===== src/rtl/exp_pulse_gen.sv =====
`default_nettype none
// ============================================================================
// Module   : exp_pulse_gen
// Brief    : Detector-preamp pulse source: linear rise, exponential tail,
//            with pile-up by superposition of a new rise onto the running ACC.
// Revision : 1.0 - initial release
// ============================================================================
module exp_pulse_gen #(
  parameter int unsigned DECAY_COEF = 64553,
  parameter int unsigned RISE_SHIFT = 2,
  parameter int unsigned TAIL_LEN   = 1024,
  parameter int          BASELINE   = 0
) (
  input  logic        SYS_CLK,
  input  logic        RESET_N,
  input  logic        ENABLE,
  input  logic        TRIG,
  input  logic [13:0] AMPL,
  output logic [13:0] DATA,
  output logic        BUSY,
  output logic        PULSE_DONE,
  output logic        PILEUP
);

  function automatic logic [13:0] sat14(input logic signed [17:0] v);
    if (v > 18'sd8191) begin
      sat14 = 14'h1FFF;
    end else if (v < -18'sd8192) begin
      sat14 = 14'h2000;
    end else begin
      sat14 = v[13:0];
    end
  endfunction

  localparam int                 c_RISE_LEN = 1 << RISE_SHIFT;
  localparam int                 c_CNT_MAX  = (TAIL_LEN > c_RISE_LEN) ? TAIL_LEN : c_RISE_LEN;
  localparam int                 c_CNT_W    = $clog2(c_CNT_MAX);
  localparam logic [c_CNT_W-1:0] c_RISE_LAST = c_CNT_W'(c_RISE_LEN - 1);
  localparam logic [c_CNT_W-1:0] c_TAIL_LAST = c_CNT_W'(TAIL_LEN - 1);
  localparam logic [c_CNT_W-1:0] c_CNT_ONE   = c_CNT_W'(1);
  localparam logic [15:0]        c_COEF      = 16'(DECAY_COEF);
  localparam logic signed [17:0] c_BASE      = 18'(BASELINE);
  localparam logic [13:0]        c_DATA_RST  = sat14(c_BASE);

  localparam logic [1:0] c_IDLE  = 2'd0;
  localparam logic [1:0] c_RISE  = 2'd1;
  localparam logic [1:0] c_DECAY = 2'd2;

  logic [1:0]         r_state;
  logic signed [31:0] r_acc;
  logic signed [31:0] r_step;
  logic [c_CNT_W-1:0] r_cnt;

  logic [1:0]         w_state_next;
  logic signed [31:0] w_acc_next;
  logic signed [31:0] w_step_next;
  logic [c_CNT_W-1:0] w_cnt_next;
  logic               w_done_next;
  logic               w_pileup_next;
  logic               w_trig;
  logic signed [31:0] w_step_new;
  logic signed [47:0] w_prod;
  logic signed [31:0] w_decayed;
  logic signed [17:0] w_sum;
  logic [13:0]        w_data_next;
  logic               w_unused;

  assign w_trig     = TRIG & ENABLE;
  assign w_step_new = $signed({{2{AMPL[13]}}, AMPL, 16'h0000}) >>> RISE_SHIFT;

  // Coefficient is below 1.0, so the shifted product always fits back into 32 bits.
  assign w_prod    = 48'(r_acc) * 48'($signed({1'b0, c_COEF}));
  assign w_decayed = w_prod[47:16];
  assign w_unused  = ^w_prod[15:0];

  always_comb begin
    w_state_next  = r_state;
    w_acc_next    = r_acc;
    w_step_next   = r_step;
    w_cnt_next    = r_cnt;
    w_done_next   = 1'b0;
    w_pileup_next = 1'b0;
    case (r_state)
      c_IDLE: begin
        w_acc_next = '0;
        if (w_trig) begin
          w_step_next  = w_step_new;
          w_cnt_next   = '0;
          w_state_next = c_RISE;
        end
      end
      c_RISE: begin
        if (w_trig) begin
          w_pileup_next = 1'b1;
          w_step_next   = w_step_new;
          w_cnt_next    = '0;
        end else begin
          w_acc_next = r_acc + r_step;
          if (r_cnt == c_RISE_LAST) begin
            w_cnt_next   = '0;
            w_state_next = c_DECAY;
          end else begin
            w_cnt_next = r_cnt + c_CNT_ONE;
          end
        end
      end
      c_DECAY: begin
        // A trigger on the final tail edge takes priority over ending the pulse.
        if (w_trig) begin
          w_pileup_next = 1'b1;
          w_step_next   = w_step_new;
          w_cnt_next    = '0;
          w_state_next  = c_RISE;
        end else if (r_cnt == c_TAIL_LAST) begin
          w_acc_next   = '0;
          w_cnt_next   = '0;
          w_done_next  = 1'b1;
          w_state_next = c_IDLE;
        end else begin
          w_acc_next = w_decayed;
          w_cnt_next = r_cnt + c_CNT_ONE;
        end
      end
      default: begin
        w_acc_next   = '0;
        w_cnt_next   = '0;
        w_state_next = c_IDLE;
      end
    endcase
  end

  assign w_sum       = c_BASE + {{2{w_acc_next[31]}}, w_acc_next[31:16]};
  assign w_data_next = sat14(w_sum);

  always_ff @(posedge SYS_CLK or negedge RESET_N) begin
    if (!RESET_N) begin
      r_state    <= c_IDLE;
      r_acc      <= '0;
      r_step     <= '0;
      r_cnt      <= '0;
      DATA       <= c_DATA_RST;
      BUSY       <= 1'b0;
      PULSE_DONE <= 1'b0;
      PILEUP     <= 1'b0;
    end else begin
      r_state    <= w_state_next;
      r_acc      <= w_acc_next;
      r_step     <= w_step_next;
      r_cnt      <= w_cnt_next;
      DATA       <= w_data_next;
      BUSY       <= (w_state_next != c_IDLE);
      PULSE_DONE <= w_done_next;
      PILEUP     <= w_pileup_next;
    end
  end

endmodule
`default_nettype wire


===== config.mk =====
export PLATFORM = asap7
export DESIGN_NAME = exp_pulse_gen
export DESIGN_NICKNAME = d
export VERILOG_FILES = /design/src/rtl/exp_pulse_gen.sv
export SDC_FILE = /design/constraint.sdc
export NUM_CORES = 1
export LEC_CHECK = 0
export BUFFER_PORTS_ARGS = -buffer_cell BUFx2_ASAP7_75t_R
export CELL_PAD_IN_SITES_DETAIL_PLACEMENT = 0
export CELL_PAD_IN_SITES_GLOBAL_PLACEMENT = 1
export CORE_MARGIN = 0.5
export CORE_UTILIZATION = 47
export CORNER = BC
export DETAILED_ROUTE_END_ITERATION = 8
export GPL_TIMING_DRIVEN = 0
export PLACE_DENSITY_LB_ADDON = 0.1
export SLEW_MARGIN = 20
export SYNTH_ARGS = -nofsm -noshare
export SYNTH_HDL_FRONTEND = slang
export SYNTH_SLANG_ARGS = --single-unit

===== constraint.sdc =====
# times in ps, capacitances in fF
create_clock -name SYS_CLK -period 650 [get_ports SYS_CLK]
set_input_delay 130 -clock SYS_CLK [delete_from_list [all_inputs] [get_ports SYS_CLK]]
set_output_delay 130 -clock SYS_CLK [all_outputs]
set_load 0.5 [all_outputs]

* After elaboration in Yosys (flattened, before gate mapping)
Cells that the tools add are included.
** Word-level totals
- Memories kept :: 0
- Bits in read-only memories :: 0
- Output and inout bits :: 17
- Input bits :: 18
- Bits in latches :: 0
- Logic and storage cells :: 51
- Register bits after elaboration :: 75
- Memory bits (writable) :: 0
** Cells by class
- Shift operators :: 0
- $add $sub $neg :: 2
- Eq/ne operators :: 7
- Magnitude comparators :: 2
- Multiply operators :: 1
- Mux-type cells :: 23
- Reduce and logical (&&, ||, !) cells :: 6
- Divide/modulo/power cells :: 0
- Bitwise operators :: 1
** Operators with widths (number)
- $mux 32 :: 3
- $pmux 32 s2 :: 1
- $mux 10 :: 5
- $mul 32x17->48 const B :: 1
- $add 32x28->32 :: 1
- $pmux 10 s3 :: 1
- $mux 14 :: 2
- $gt 16x14->1 const B :: 1
- $lt 16x14->1 const B :: 1
- $add 10x1->10 const B :: 1
- $eq 10x10->1 const B :: 1
- $eq 10x2->1 const B :: 1
- $mux 2 :: 5
- $ne 2x2->1 const B :: 3
- $pmux 2 s3 :: 1
- $mux 1 :: 5
- $reduce_and 2->1 :: 2
- $reduce_or 3->1 :: 1
- $eq 2x1->1 const B :: 1
- $eq 2x2->1 const B :: 1
- $logic_not 2->1 :: 1
- $reduce_bool 2->1 :: 1
- $reduce_or 2->1 :: 1
- $and 1x1->1 :: 1

* Logic depth before layout (Yosys ltp)
Gate-level depths: netlist of the first run.
- Depth after elaboration :: 7
- Gate-level depth with buffers :: 27
- Mapped depth without buffers :: 24

* Worst setup path after synthesis of the first run
Ideal clock, no wire load.
- Path type :: reg2reg
- From :: register r_acc[27]
- To :: register DATA[3]
- Slack :: -59.2 ps
- Buffers on the path :: 2
- Arrival :: 704.0 ps
- Cell stages (with the launch flop) :: 23
- Path through :: DFFASRHQNx1 > BUFx2 > INVx1 > FAx1 > XNOR2x2 > XNOR2x2 > FAx1 > FAx1 > FAx1 > FAx1 > XOR2x2 > AND2x2 > AO21x1 > AO21x1 > MAJx2 > MAJx2 > AO21x1 > OA21x2 > AO221x1 > AO21x1 > OA21x2 > BUFx6f > AO21x2
** Between the ends
- Word-level cells in the longest chain between the ends :: 7
- Elaborated cells on any way between the ends :: 10
- Classes of those cells :: add/sub: 1; mul: 1; order compare: 2; mux: 6
** RTL lines
- start, declared :: line 50 : logic signed [31:0] r_acc;
- start signal, assigned :: line 147 : r_acc <= w_acc_next;
- $mul 32x17->48 :: line 72 : assign w_prod = 48'(r_acc) * 48'($signed({1'b0, c_COEF}));
- $mux 32 :: line 114 : end else if (r_cnt == c_TAIL_LAST) begin
- $mux 32 :: line 109 : if (w_trig) begin
- $pmux 32 s2 (*) :: line 83 : case (r_state)
- via w_acc_next[29] :: line 55 : logic signed [31:0] w_acc_next;
- $lt 16x14->1 :: line 28 : end else if (v < -18'sd8192) begin
- $mux 14 :: line 28
- $mux 14 (*) :: line 26 : if (v > 18'sd8191) begin
- via w_data_next[3] :: line 65 : logic [13:0] w_data_next;
- end signal, assigned :: line 141 : DATA <= c_DATA_RST;
- end signal, assigned :: line 150 : DATA <= w_data_next;
- end, declared :: line 19 : output logic [13:0] DATA,
Mark *: on every way through the listed nets, which the timed path passes. The rest lies on a longest branch. The select of a mux whose other input is x is not followed.
A chain may end at the register's enable or synchronous reset.

* Final worst setup path of the first run
- From :: register r_acc[26]
- To :: register DATA[7]
The elaborated chain is that of the path after synthesis.

==> results by group, run 1 <==
Synthesis
  – Synthesis Warnings: 1
  – Primary FF master, synth: DFFASRHQNx1
  – Post-Syn Area: 198 um2
  – Syn_area_per_cell: ~0.12 um2
  – Gate Count Post-Synth: 1594
  – XOR/XNOR Fraction of Synth Area: 20.4%
  – Register area share after synthesis: 14.2%
  – Register bit total from synthesis: 74
  – Adder-cell share of the synthesized area: 21.4%
  – Simple logic cell fraction of the synthesized area: 19.0%
  – Post-synthesis compound-gate area fraction: between 10% and 20%
  – Post-synth ARST share: 100%
  – Largest family of logic cells by synthesized area: adder cells
  – Synth cell types: 42

Setup path
  – Worst reg-to-reg setup slack: -15 ps
  – Worst R2R End: DATA[7]$_DFF_PN0_
  – Critical Path AT: slightly above 700 ps
  – Cell count along the critical path: 27
  – Crit path required time: between 600 and 700 ps
  – Worst R2R Start: r_acc[26]$_DFF_PN0_
  – CP max-delay cell: FAx1
  – FF-to-FF path depth: 27
  – Crit Path Category: flop to flop
  – CP Max Fanout: 7
  – Crit path launch type: flop
  – Crit path buf inv count: 8
  – Delay-heaviest family, CP: adder cells
  – Crit path largest cell delay: approximately 54 ps
  – Most used cell along the critical path: FAx1
  – CP Capture Type: flop

STA
  – Final Hold Fails: 0
  – Clock skew after layout: roughly 5.4 ps
  – Slew headroom: between 70% and 80%
  – Final Setup Violations: 13
  – Crit path setup slack, layout: -14.8 ps
  – Max-slew violations: 0
  – Crit path time final: 665 ps
  – RSZ-0062 raised after global routing: yes
  – Worst-Margin Slew: 89.5 ps
  – Final worst-path cycle share: 102%
  – Max Fclk: ~1500 MHz

Layout
  – Area grow syn2layout: 13.7%
  – Highest-count cells in the layout ignoring fill and taps: INVx1 (239), FAx1 (180), BUFx3 (137), XNOR2x2 (124), XOR2x2 (124)
  – Fin cells: slightly above 2000
  – Layout net count: a little over 2000
  – Share of cells above drive strength 1: a little under half
  – ANT cells: 0
  – Fillers: between 2000 and 2500
  – Commonest non-fill, non-tap cell in the layout: INVx1
  – Register area: 28.1 um2
  – Area of the multi-input gates: between 150 and 200 um2

Global route
  – Largest net degree at the start of global routing: 34
  – GRT Util Overall: about 13%
  – Global-route wire length before repair: 7400 um
  – Gr ovfl total: 0
  – Vias in the first global route: approximately 14000

Detailed routing
  – Vias: approximately 15000
  – Drt total wl: between 4000 and 5000 um
  – DRC Markers: 0
  – Detailed Routing Iterations Pass 1: 4
  – DR iter-0 viols: about 270
  – Vias/cell: around 7.3
  – DRT antenna net count: 0
  – WL per Instance: 2.39 um

CTS
  – CTS clk-pin slew, worst paths: just over 20 ps
  – H-tree depth: 3
  – CTS tree: built
  – Clk buf depth: 2
  – CTS Root Cell: BUFx4
  – Clock sink count: 74
  – Worst-skew pair later-pin latency: around 52 ps
  – CTS Buf Count: 9

Worst hold path
  – Worst Hold Path Cells: 2
  – Min-Delay Path Class: flop to flop
  – Worst Hold End: r_cnt[3]$_DFFE_PN0P_
  – Hold wc startpoint: r_cnt[3]$_DFFE_PN0P_

Floorplan
  – Initial Util: roughly 48%
  – Die height: between 20 and 25 um
  – Die Width: approximately 22 um
  – Io pins: 35
  – Core footprint: approximately 410 um2
  – Site Rows: 75
  – Die footprint: roughly 460 um2

Placement
  – Detailed placement HPWL: between 3000 and 4000 um
  – RePlAce Congestion: between 0.5 and 0.6
  – IO Port Bufs: 34
  – DP Cell Count: 1853

Job
  – Max-Cap Viols: 0

Outcome
  – Status: complete, but fails checks
  – Failing checks: negative setup slack
-- tightest hold or removal path, delay by kind of cell, from the launching register on --
family | cells | cell delay, ps
flops | 1 | 48
simple gates | 2 | 19
-- cells in the mapped netlist (all sizes together), types with 44 or more instances --
| cell type | count | share of area (%) |
|---|---|---|
| AND3 | 44 | 1.9 |
| NAND2 | 68 | 3.0 |
| FA | 180 | 19 |
| XNOR2 | 126 | 10 |
| OA21 | 80 | 4.1 |
| INV | 245 | 5.4 |
| DFFASRHQN | 74 | 14 |
| XOR2 | 125 | 10 |
| BUF | 76 | 3.0 |
| AND2 | 125 | 5.5 |
| NOR2 | 83 | 3.7 |
| AO21 | 117 | 5.3 |
| OR2 | 51 | 2.3 |
-- cell type report --
cell class,count,share of cell area [%]
multi-input combinational,1198,68.2
tie,74,1.44
inverter,245,4.86
sequential,74,12.5
tap,150,1.94
buffer,76,2.75
timing repair buffer,185,7.62
clock inverter,5,0.194
clock buffer,11,0.544
-- what timing repair did --
item | CTS | global route
pin swaps | 69 | 38
gates cloned | 1 | 0
hold buffers | 0 | 0
endpoints found under the setup margin | 23 | 14
resized for setup | 11 | 4
setup buffers | 124 | 24
-- metrics by stage --
step / hold WS [ps] / setup TNS (ps) / utilization (%) / worst slack (ps) / area (um2)
floorplan: 50.5 / -255 / - / -23.6 / 201
global placement: 52.5 / -1223 / 50.2 / -92.6 / 208
detailed placement: 52.6 / -1260 / 50.4 / -94.8 / 209
CTS: 53.0 / -154 / 53.7 / -14.3 / 223
global route: 55.2 / -416 / 54.3 / -33.8 / 225
finish: 53.2 / -170 / 54.3 / -14.8 / 225
-- metal layers --
layer  up-vias  wire length [um]  GRT usage [%]
M3         737              2670           29.5
M6           0                 0              0
M5           0                41           1.14
M1        5123                 -              -
M2        8729              1770           30.0
M4          50               339           1.26
M7           -                 0              0
-- cell families after synthesis --
family          Yosys count
compound gates          300
xor+xnor                251
fa+ha+maj               223
buf+inv                 321
flops                    74
other cells               1
simple gates            424
-- how the worst max path moves through the flow --
stage	start	endpoint
2_1_floorplan	r_acc[27]$_DFF_PN0_	DATA[3]$_DFF_PN0_
3_3_place_gp	r_acc[27]$_DFF_PN0_	DATA[5]$_DFF_PN0_
3_5_place_dp	r_acc[27]$_DFF_PN0_	DATA[5]$_DFF_PN0_
4_1_cts	r_acc[26]$_DFF_PN0_	DATA[5]$_DFF_PN0_
5_1_grt	r_acc[7]$_DFFE_PN0P_	DATA[7]$_DFF_PN0_
6_report	r_acc[26]$_DFF_PN0_	DATA[7]$_DFF_PN0_
-- registers in the layout, summed over array words and instances (netlist names) --
| name | count |
|---|---|
| r_acc | 32 |
| r_step | 14 |
| DATA | 13 |
| r_cnt | 10 |
| r_state | 2 |
| BUSY | 1 |
| PILEUP | 1 |
| PULSE_DONE | 1 |
Power of run 1 is left out: the tool's default activity adds up to more than one toggle a clock period on the data nets, which glitch-free logic cannot reach.
==> run 2: changes to the inputs <==
- TNS_END_PERCENT: default -> 1
==> run 2 against run 1 <==
Effect of this change:
- the run still ends with negative setup slack unresolved
- die area unchanged
- sequential share of layout area is essentially flat
- design area decreased by 0.19%
- global-route usage about the same
- highest routed layer is now M6
==> results by group, run 2 (synthesized netlist as in run 1, its figures left out) <==
Layout
  – Highest-count cells in the layout ignoring fill and taps: INVx1 (239), FAx1 (180), BUFx3 (133), XNOR2x2 (124), XOR2x2 (124) (was INVx1 (239), FAx1 (180), BUFx3 (137), XNOR2x2 (124), XOR2x2 (124))
  – Largest Register: r_acc (unchanged)
  – ANT cells: 0 (unchanged)
  – Share of cells above drive strength 1: 46.4% (was 46.6%)
  – Layout net count: 2056 (was 2061)
  – Max FFs per register: 32 (unchanged)
  – Area grow syn2layout: 13.5% (was 13.7%)
  – Commonest non-fill, non-tap cell in the layout: INVx1 (unchanged)
  – Regs by FF count: r_acc: 32 flops, r_step: 14 flops, DATA: 13 flops (unchanged)

Placement
  – Detailed placement HPWL: 3890 um (unchanged)
  – RePlAce Congestion: 0.579 (unchanged)
  – IO Port Bufs: 34 (unchanged)
  – Dpl ws: -94.8 ps (unchanged)

Detailed routing
  – Routed wl M4: 351 um (was 339 um)
  – DR iter-0 viols: 315 (was 274)
  – WL per Instance: 2.38 um (was 2.39 um)
  – Routed M2 length: 1740 um (was 1770 um)
  – DRC Markers: 0 (unchanged)
  – Drt total wl: 4800 um (was 4820 um)
  – Routed wl M3: 2660 um (was 2670 um)
  – Vias: 14500 (was 14600)
  – DRT antenna net count: 0 (unchanged)
  – Detailed Routing Iterations Pass 1: 4 (unchanged)
  – Vias/cell: 7.21 (was 7.25)

CTS
  – CTS Buf Count: 9 (unchanged)
  – CTS tree: built (unchanged)
  – Clk buf depth: 2 (unchanged)
  – H-tree depth: 3 (unchanged)
  – Clock sink count: 74 (unchanged)
  – Worst-skew pair later-pin latency: 52 ps (about the same)
  – CTS Root Cell: BUFx4 (unchanged)
  – CTS clk-pin slew, worst paths: 19 ps (was 21 ps)

Floorplan
  – Initial Util: 47.7% (unchanged)
  – Die footprint: 463 um2 (unchanged)
  – Site Rows: 75 (unchanged)
  – Die Width: 21.5 um (unchanged)
  – Die height: 21.5 um (unchanged)
  – Io pins: 35 (unchanged)
  – Core footprint: 414 um2 (unchanged)

STA
  – Worst-Margin Slew: 90.6 ps (was 89.5 ps)
  – Max Fclk: 1500 MHz (about the same)
  – Clock skew after layout: 5.33 ps (was 5.38 ps)
  – Crit path setup slack, layout: -14.9 ps (was -14.8 ps)
  – RSZ-0062 raised after global routing: yes (unchanged)
  – Max-slew violations: 0 (unchanged)
  – Final Setup Violations: 13 (unchanged)
  – Final Hold Fails: 0 (unchanged)
  – Slew headroom: 71.7% (was 72.0%)
  – Crit path time final: 665 ps (about the same)
  – Final worst-path cycle share: 102% (about the same)

Setup path
  – CP cell instances: BUFx6f -> FAx1 -> BUFx3 -> XOR2x2 -> XNOR2x2 -> FAx1 -> FAx1 -> FAx1 -> INVx1 -> FAx1 -> BUFx3 -> NOR2x1 -> MAJx2 -> AO21x1 -> AO21x1 -> MAJx2 -> MAJx2 -> AO21x1 -> OA21x2 -> AO221x1 -> AO21x2 -> OA21x2 -> BUFx6f -> AO21x2
  – Delay-heaviest family, CP: adder cells (unchanged)
  – Crit path launch type: flop (unchanged)
  – Crit Path Category: flop to flop (unchanged)
  – Most used cell along the critical path: FAx1 (unchanged)
  – CP Max Fanout: 5 (was 7)
  – Crit path largest cell delay: 58 ps (was 54 ps)
  – CP Capture Type: flop (unchanged)
  – Crit path buf inv count: 5 (was 8)
  – Crit path required time: 698 ps (was 696 ps)
  – Critical Path AT: 712 ps (was 711 ps)
  – CP max-delay cell: FAx1 (unchanged)

Global route
  – Global-route wire length before repair: 7400 um (about the same)
  – GRT Util Overall: 12.9% (about the same)
  – Vias in the first global route: 13700 (about the same)
  – Gr ovfl total: 0 (unchanged)
  – Largest net degree at the start of global routing: 34 (unchanged)

Outcome
  – Failing checks: negative setup slack (unchanged)
  – Status: complete, but fails checks (unchanged)

Job
  – Max-Cap Viols: 0 (unchanged)

Worst hold path
  – Min-Delay Path Class: flop to flop (unchanged)
run 2: changes by cell type in the layout (fill, tap and decap cells not counted):
cell	previous run	this run
AND2x4	3	4
BUFx3	137	133
BUFx6f	25	24
AND2x2	122	121
run 2: final cells by class:
cell class | count | area, um2
fill | 2367 | 190
multi-input combinational | 1198 | 153
sequential | 74 | 28.1
timing repair buffer | 180 | 16.7
inverter | 245 | 10.9
buffer | 76 | 6.20
tap | 150 | 4.37
tie | 74 | 3.24
clock buffer | 11 | 1.22
clock inverter | 5 | 0.437
run 2: layer usage:
metal | vias up | track usage [%] | share of wire [%]
M5 | 2 | 1.14 | 0.92
M6 | 0 | 0 | 0.062
M1 | 5114 | - | -
M2 | 8617 | 30.0 | 36
M7 | - | 0 | 0
M4 | 64 | 1.26 | 7.3
M3 | 717 | 29.5 | 55
run 2: timing repair:
item	CTS	global route
setup endpoints to repair	23	14
pin swaps	68	33
setup buffers	121	22
resized for setup	12	4
hold buffers	0	0
cloned	1	0
run 2: final timing paths:
check | start | end | slack (ps) | cells past startpoint
worst max-delay path | r_acc[25]$_DFF_PN0_ | DATA[5]$_DFF_PN0_ | -15 | 24
worst min-delay path | r_cnt[3]$_DFFE_PN0P_ | r_cnt[3]$_DFFE_PN0P_ | 53 | 2
worst max register to register | r_acc[25]$_DFF_PN0_ | DATA[5]$_DFF_PN0_ | -15 | 24
worst min register to register | r_cnt[3]$_DFFE_PN0P_ | r_cnt[3]$_DFFE_PN0P_ | 53 | 2
max in group asynchronous | RESET_N | r_acc[29]$_DFF_PN0_ | 481 | 3
min in group asynchronous | RESET_N | r_acc[11]$_DFFE_PN0P_ | 81 | 1
run 2: worst min-delay path, delay by kind of cell (launching register included):
family        cells  cell delay (ps)
simple gates      2               19
flops             1               48
run 2: metrics by stage:
| stage | TNS, ps | util, % | std cells | cell area [um2] | hold WS [ps] |
|---|---|---|---|---|---|
| 2_1_floorplan | -255 | - | 1667 | 201 | 50.5 |
| 3_3_place_gp | -1223 | 50.2 | 1851 | 208 | 52.5 |
| 3_5_place_dp | -1260 | 50.4 | 1853 | 209 | 52.6 |
| 4_1_cts | -155 | 53.6 | 1991 | 222 | 53.0 |
| 5_1_grt | -443 | 54.2 | 2013 | 225 | 55.2 |
| 6_report | -174 | 54.2 | 2013 | 225 | 53.2 |
Power of run 2 is left out for the same reason.
==> run 3: changes to the inputs <==
- REMOVE_ABC_BUFFERS: default -> 1
==> run 3 against run 2 <==
Effect of this change:
- cell count shrank 2.0%
- via count shrank 0.88%
- the flow still finishes with violations (negative setup slack)
- global-route usage is essentially flat
- design area shrank 0.34%
- setup slack gained 1.3 ps
- largest cell class unchanged
- clock-buffer cell count grew 2
==> results by group, run 3 (synthesized netlist as in run 1, its figures left out) <==
Outcome
  – Status: complete, but fails checks (unchanged)
  – Failing checks: negative setup slack (unchanged)

Detailed routing
  – DR iter-0 viols: 360 (was 315)
  – WL per Instance: 2.41 um (was 2.38 um)
  – DRC Markers: 0 (unchanged)
  – Vias/cell: 7.30 (was 7.21)
  – Detailed Routing Iterations Pass 1: 4 (unchanged)
  – Vias: 14400 (was 14500)
  – Drt total wl: 4760 um (was 4800 um)
  – DRT antenna net count: 0 (unchanged)

Setup path
  – Critical Path AT: 709 ps (was 712 ps)
  – Crit path buf inv count: 6 (was 5)
  – Crit path launch type: flop (unchanged)
  – Worst reg-to-reg setup slack: -14 ps (was -15 ps)
  – FF-to-FF path depth: 26 (was 24)
  – CP max-delay cell: DFFASRHQNx1 (was FAx1)
  – Delay-heaviest family, CP: adder cells (unchanged)
  – Critical Path End: DATA[3]$_DFF_PN0_ (was DATA[5]$_DFF_PN0_)
  – Crit Path Category: flop to flop (unchanged)
  – CP Max Fanout: 7 (was 5)
  – Crit path largest cell delay: 57 ps (was 58 ps)
  – Cell count along the critical path: 26 (was 24)
  – Crit path required time: 695 ps (was 698 ps)
  – Worst R2R Start: r_acc[26]$_DFF_PN0_ (was r_acc[25]$_DFF_PN0_)
  – CP Capture Type: flop (unchanged)
  – Crit path launch: r_acc[26]$_DFF_PN0_ (was r_acc[25]$_DFF_PN0_)
  – Worst R2R End: DATA[3]$_DFF_PN0_ (was DATA[5]$_DFF_PN0_)

CTS
  – Clock sink count: 74 (unchanged)
  – CTS Buf Count: 9 (unchanged)
  – H-tree depth: 3 (unchanged)
  – CTS tree: built (unchanged)
  – CTS Root Cell: BUFx4 (unchanged)
  – Hold buffers post-CTS: 0 (unchanged)
  – CTS clk-pin slew, worst paths: 22 ps (was 19 ps)
  – Worst-skew pair later-pin latency: 52 ps (about the same)
  – Clk buf depth: 2 (unchanged)

Floorplan
  – Io pins: 35 (unchanged)
  – Die Width: 21.5 um (unchanged)
  – Core footprint: 414 um2 (unchanged)
  – Die footprint: 463 um2 (unchanged)
  – Initial Util: 47.7% (unchanged)
  – Site Rows: 75 (unchanged)
  – Die height: 21.5 um (unchanged)

Global route
  – Global-route wire length before repair: 7310 um (was 7400 um)
  – Vias in the first global route: 13000 (was 13700)
  – Gr ovfl total: 0 (unchanged)
  – GRT Util Overall: 12.9% (about the same)
  – Largest net degree at the start of global routing: 75 (was 34)

Placement
  – Placed inst area: 202 um2 (was 209 um2)
  – RePlAce Congestion: 0.569 (was 0.579)
  – Detailed placement HPWL: 3260 um (was 3890 um)
  – IO Port Bufs: 34 (unchanged)

STA
  – Clock skew after layout: 5.21 ps (was 5.33 ps)
  – Total negative slack: -147 ps (was -174 ps)
  – Crit path time final: 664 ps (was 665 ps)
  – Worst-Margin Slew: 157 ps (was 90.6 ps)
  – Max-slew violations: 0 (unchanged)
  – Final Hold Fails: 0 (unchanged)
  – Crit path setup slack, layout: -13.6 ps (was -14.9 ps)
  – Slew headroom: 50.9% (was 71.7%)
  – Max Fclk: 1510 MHz (was 1500 MHz)
  – Final worst-path cycle share: 102% (about the same)
  – RSZ-0062 raised after global routing: yes (unchanged)
  – Final Setup Violations: 13 (unchanged)

Worst hold path
  – Min-Delay Path Class: flop to flop (unchanged)

Layout
  – Share of cells above drive strength 1: 45.1% (was 46.4%)
  – Commonest non-fill, non-tap cell in the layout: INVx1 (unchanged)
  – Highest-count cells in the layout ignoring fill and taps: INVx1 (241), FAx1 (180), BUFx3 (126), XNOR2x2 (124), XOR2x2 (124) (was INVx1 (239), FAx1 (180), BUFx3 (133), XNOR2x2 (124), XOR2x2 (124))
  – Fillers: 2309 (was 2367)
  – Area grow syn2layout: 13.1% (was 13.5%)
  – ANT cells: 0 (unchanged)
  – Largest Register: r_acc (unchanged)
  – Max FFs per register: 32 (unchanged)
  – Layout net count: 2015 (was 2056)
  – Regs by FF count: r_acc: 32 flops, r_step: 14 flops, DATA: 13 flops (unchanged)
  – Design area: 224 um2 (was 225 um2)
  – Final design utilization: 54.0% (was 54.2%)

Job
  – Max-Cap Viols: 0 (unchanged)
==> run 3: changes by cell type in the layout (fill, tap and decap cells not counted), moves of 2 or more <==
cell     previous run  this run
AND2x2            121       123
AND2x4              4         2
BUFx12              1         3
BUFx12f             0         2
BUFx2              98        34
BUFx3             133       126
BUFx6f             24        49
INVx1             239       241
INVx3               3         1
INVx5               4         1
==> run 3: worst min-delay path by stage <==
stage,startpoint,endpoint,slack [ps],cells past startpoint
after floorplan,r_cnt[3]$_DFFE_PN0P_,r_cnt[3]$_DFFE_PN0P_,51,2
after global placement,r_cnt[8]$_DFFE_PN0P_,r_cnt[8]$_DFFE_PN0P_,53,2
final,r_acc[9]$_DFFE_PN0P_,r_acc[9]$_DFFE_PN0P_,53,2
after detailed placement,r_cnt[8]$_DFFE_PN0P_,r_cnt[8]$_DFFE_PN0P_,53,2
after global routing,r_acc[9]$_DFFE_PN0P_,r_acc[9]$_DFFE_PN0P_,53,2
after CTS,r_acc[6]$_DFFE_PN0P_,r_acc[6]$_DFFE_PN0P_,51,2
==> run 3: repair_timing <==
action                                  in CTS  in global routing
endpoints found under the setup margin      36                 14
pin swaps                                   49                 12
setup buffers                              171                  6
gates cloned                                 2                  0
gates resized for setup                     15                  1
==> run 3: layout make-up <==
| type | count | area [um2] | share of cell area (%) |
|---|---|---|---|
| clock buffer | 13 | 1.79 | 0.802 |
| clock inverter | 3 | 0.510 | 0.228 |
| inverter | 245 | 10.8 | 4.82 |
| multi-input combinational | 1200 | 153 | 68.6 |
| sequential | 74 | 28.1 | 12.5 |
| tap | 150 | 4.37 | 1.95 |
| tie | 74 | 3.24 | 1.45 |
| timing repair buffer | 213 | 21.6 | 9.66 |
==> run 3: worst reg2reg max path: cells and delay by family, from the launching register on <==
| family | cells | stage delay [ps] |
|---|---|---|
| compound gates | 7 | 145 |
| xor+xnor | 4 | 106 |
| fa+ha+maj | 5 | 174 |
| buf+inv | 6 | 104 |
| flops | 1 | 57 |
| simple gates | 4 | 71 |
==> run 3: metrics by stage <==
step                worst slack [ps]  cells  hold WS (ps)
floorplan                      -91.5   1591          50.5
global placement                -174   1775          52.8
detailed placement              -176   1775          53.1
CTS                            -1.01   1964          51.5
global route                   -28.5   1972          53.4
finish                         -13.6   1972          52.8
==> run 3: routing by layer <==
metal	GRT usage (%)	vias to the layer above	routed length, um
M2	33.0	8511	1860
M4	2.11	34	481
M1	-	5038	-
M5	0.884	0	25
M7	0	-	0
M3	26.6	803	2390
M6	0	0	0
Power of run 3 is left out for the same reason.
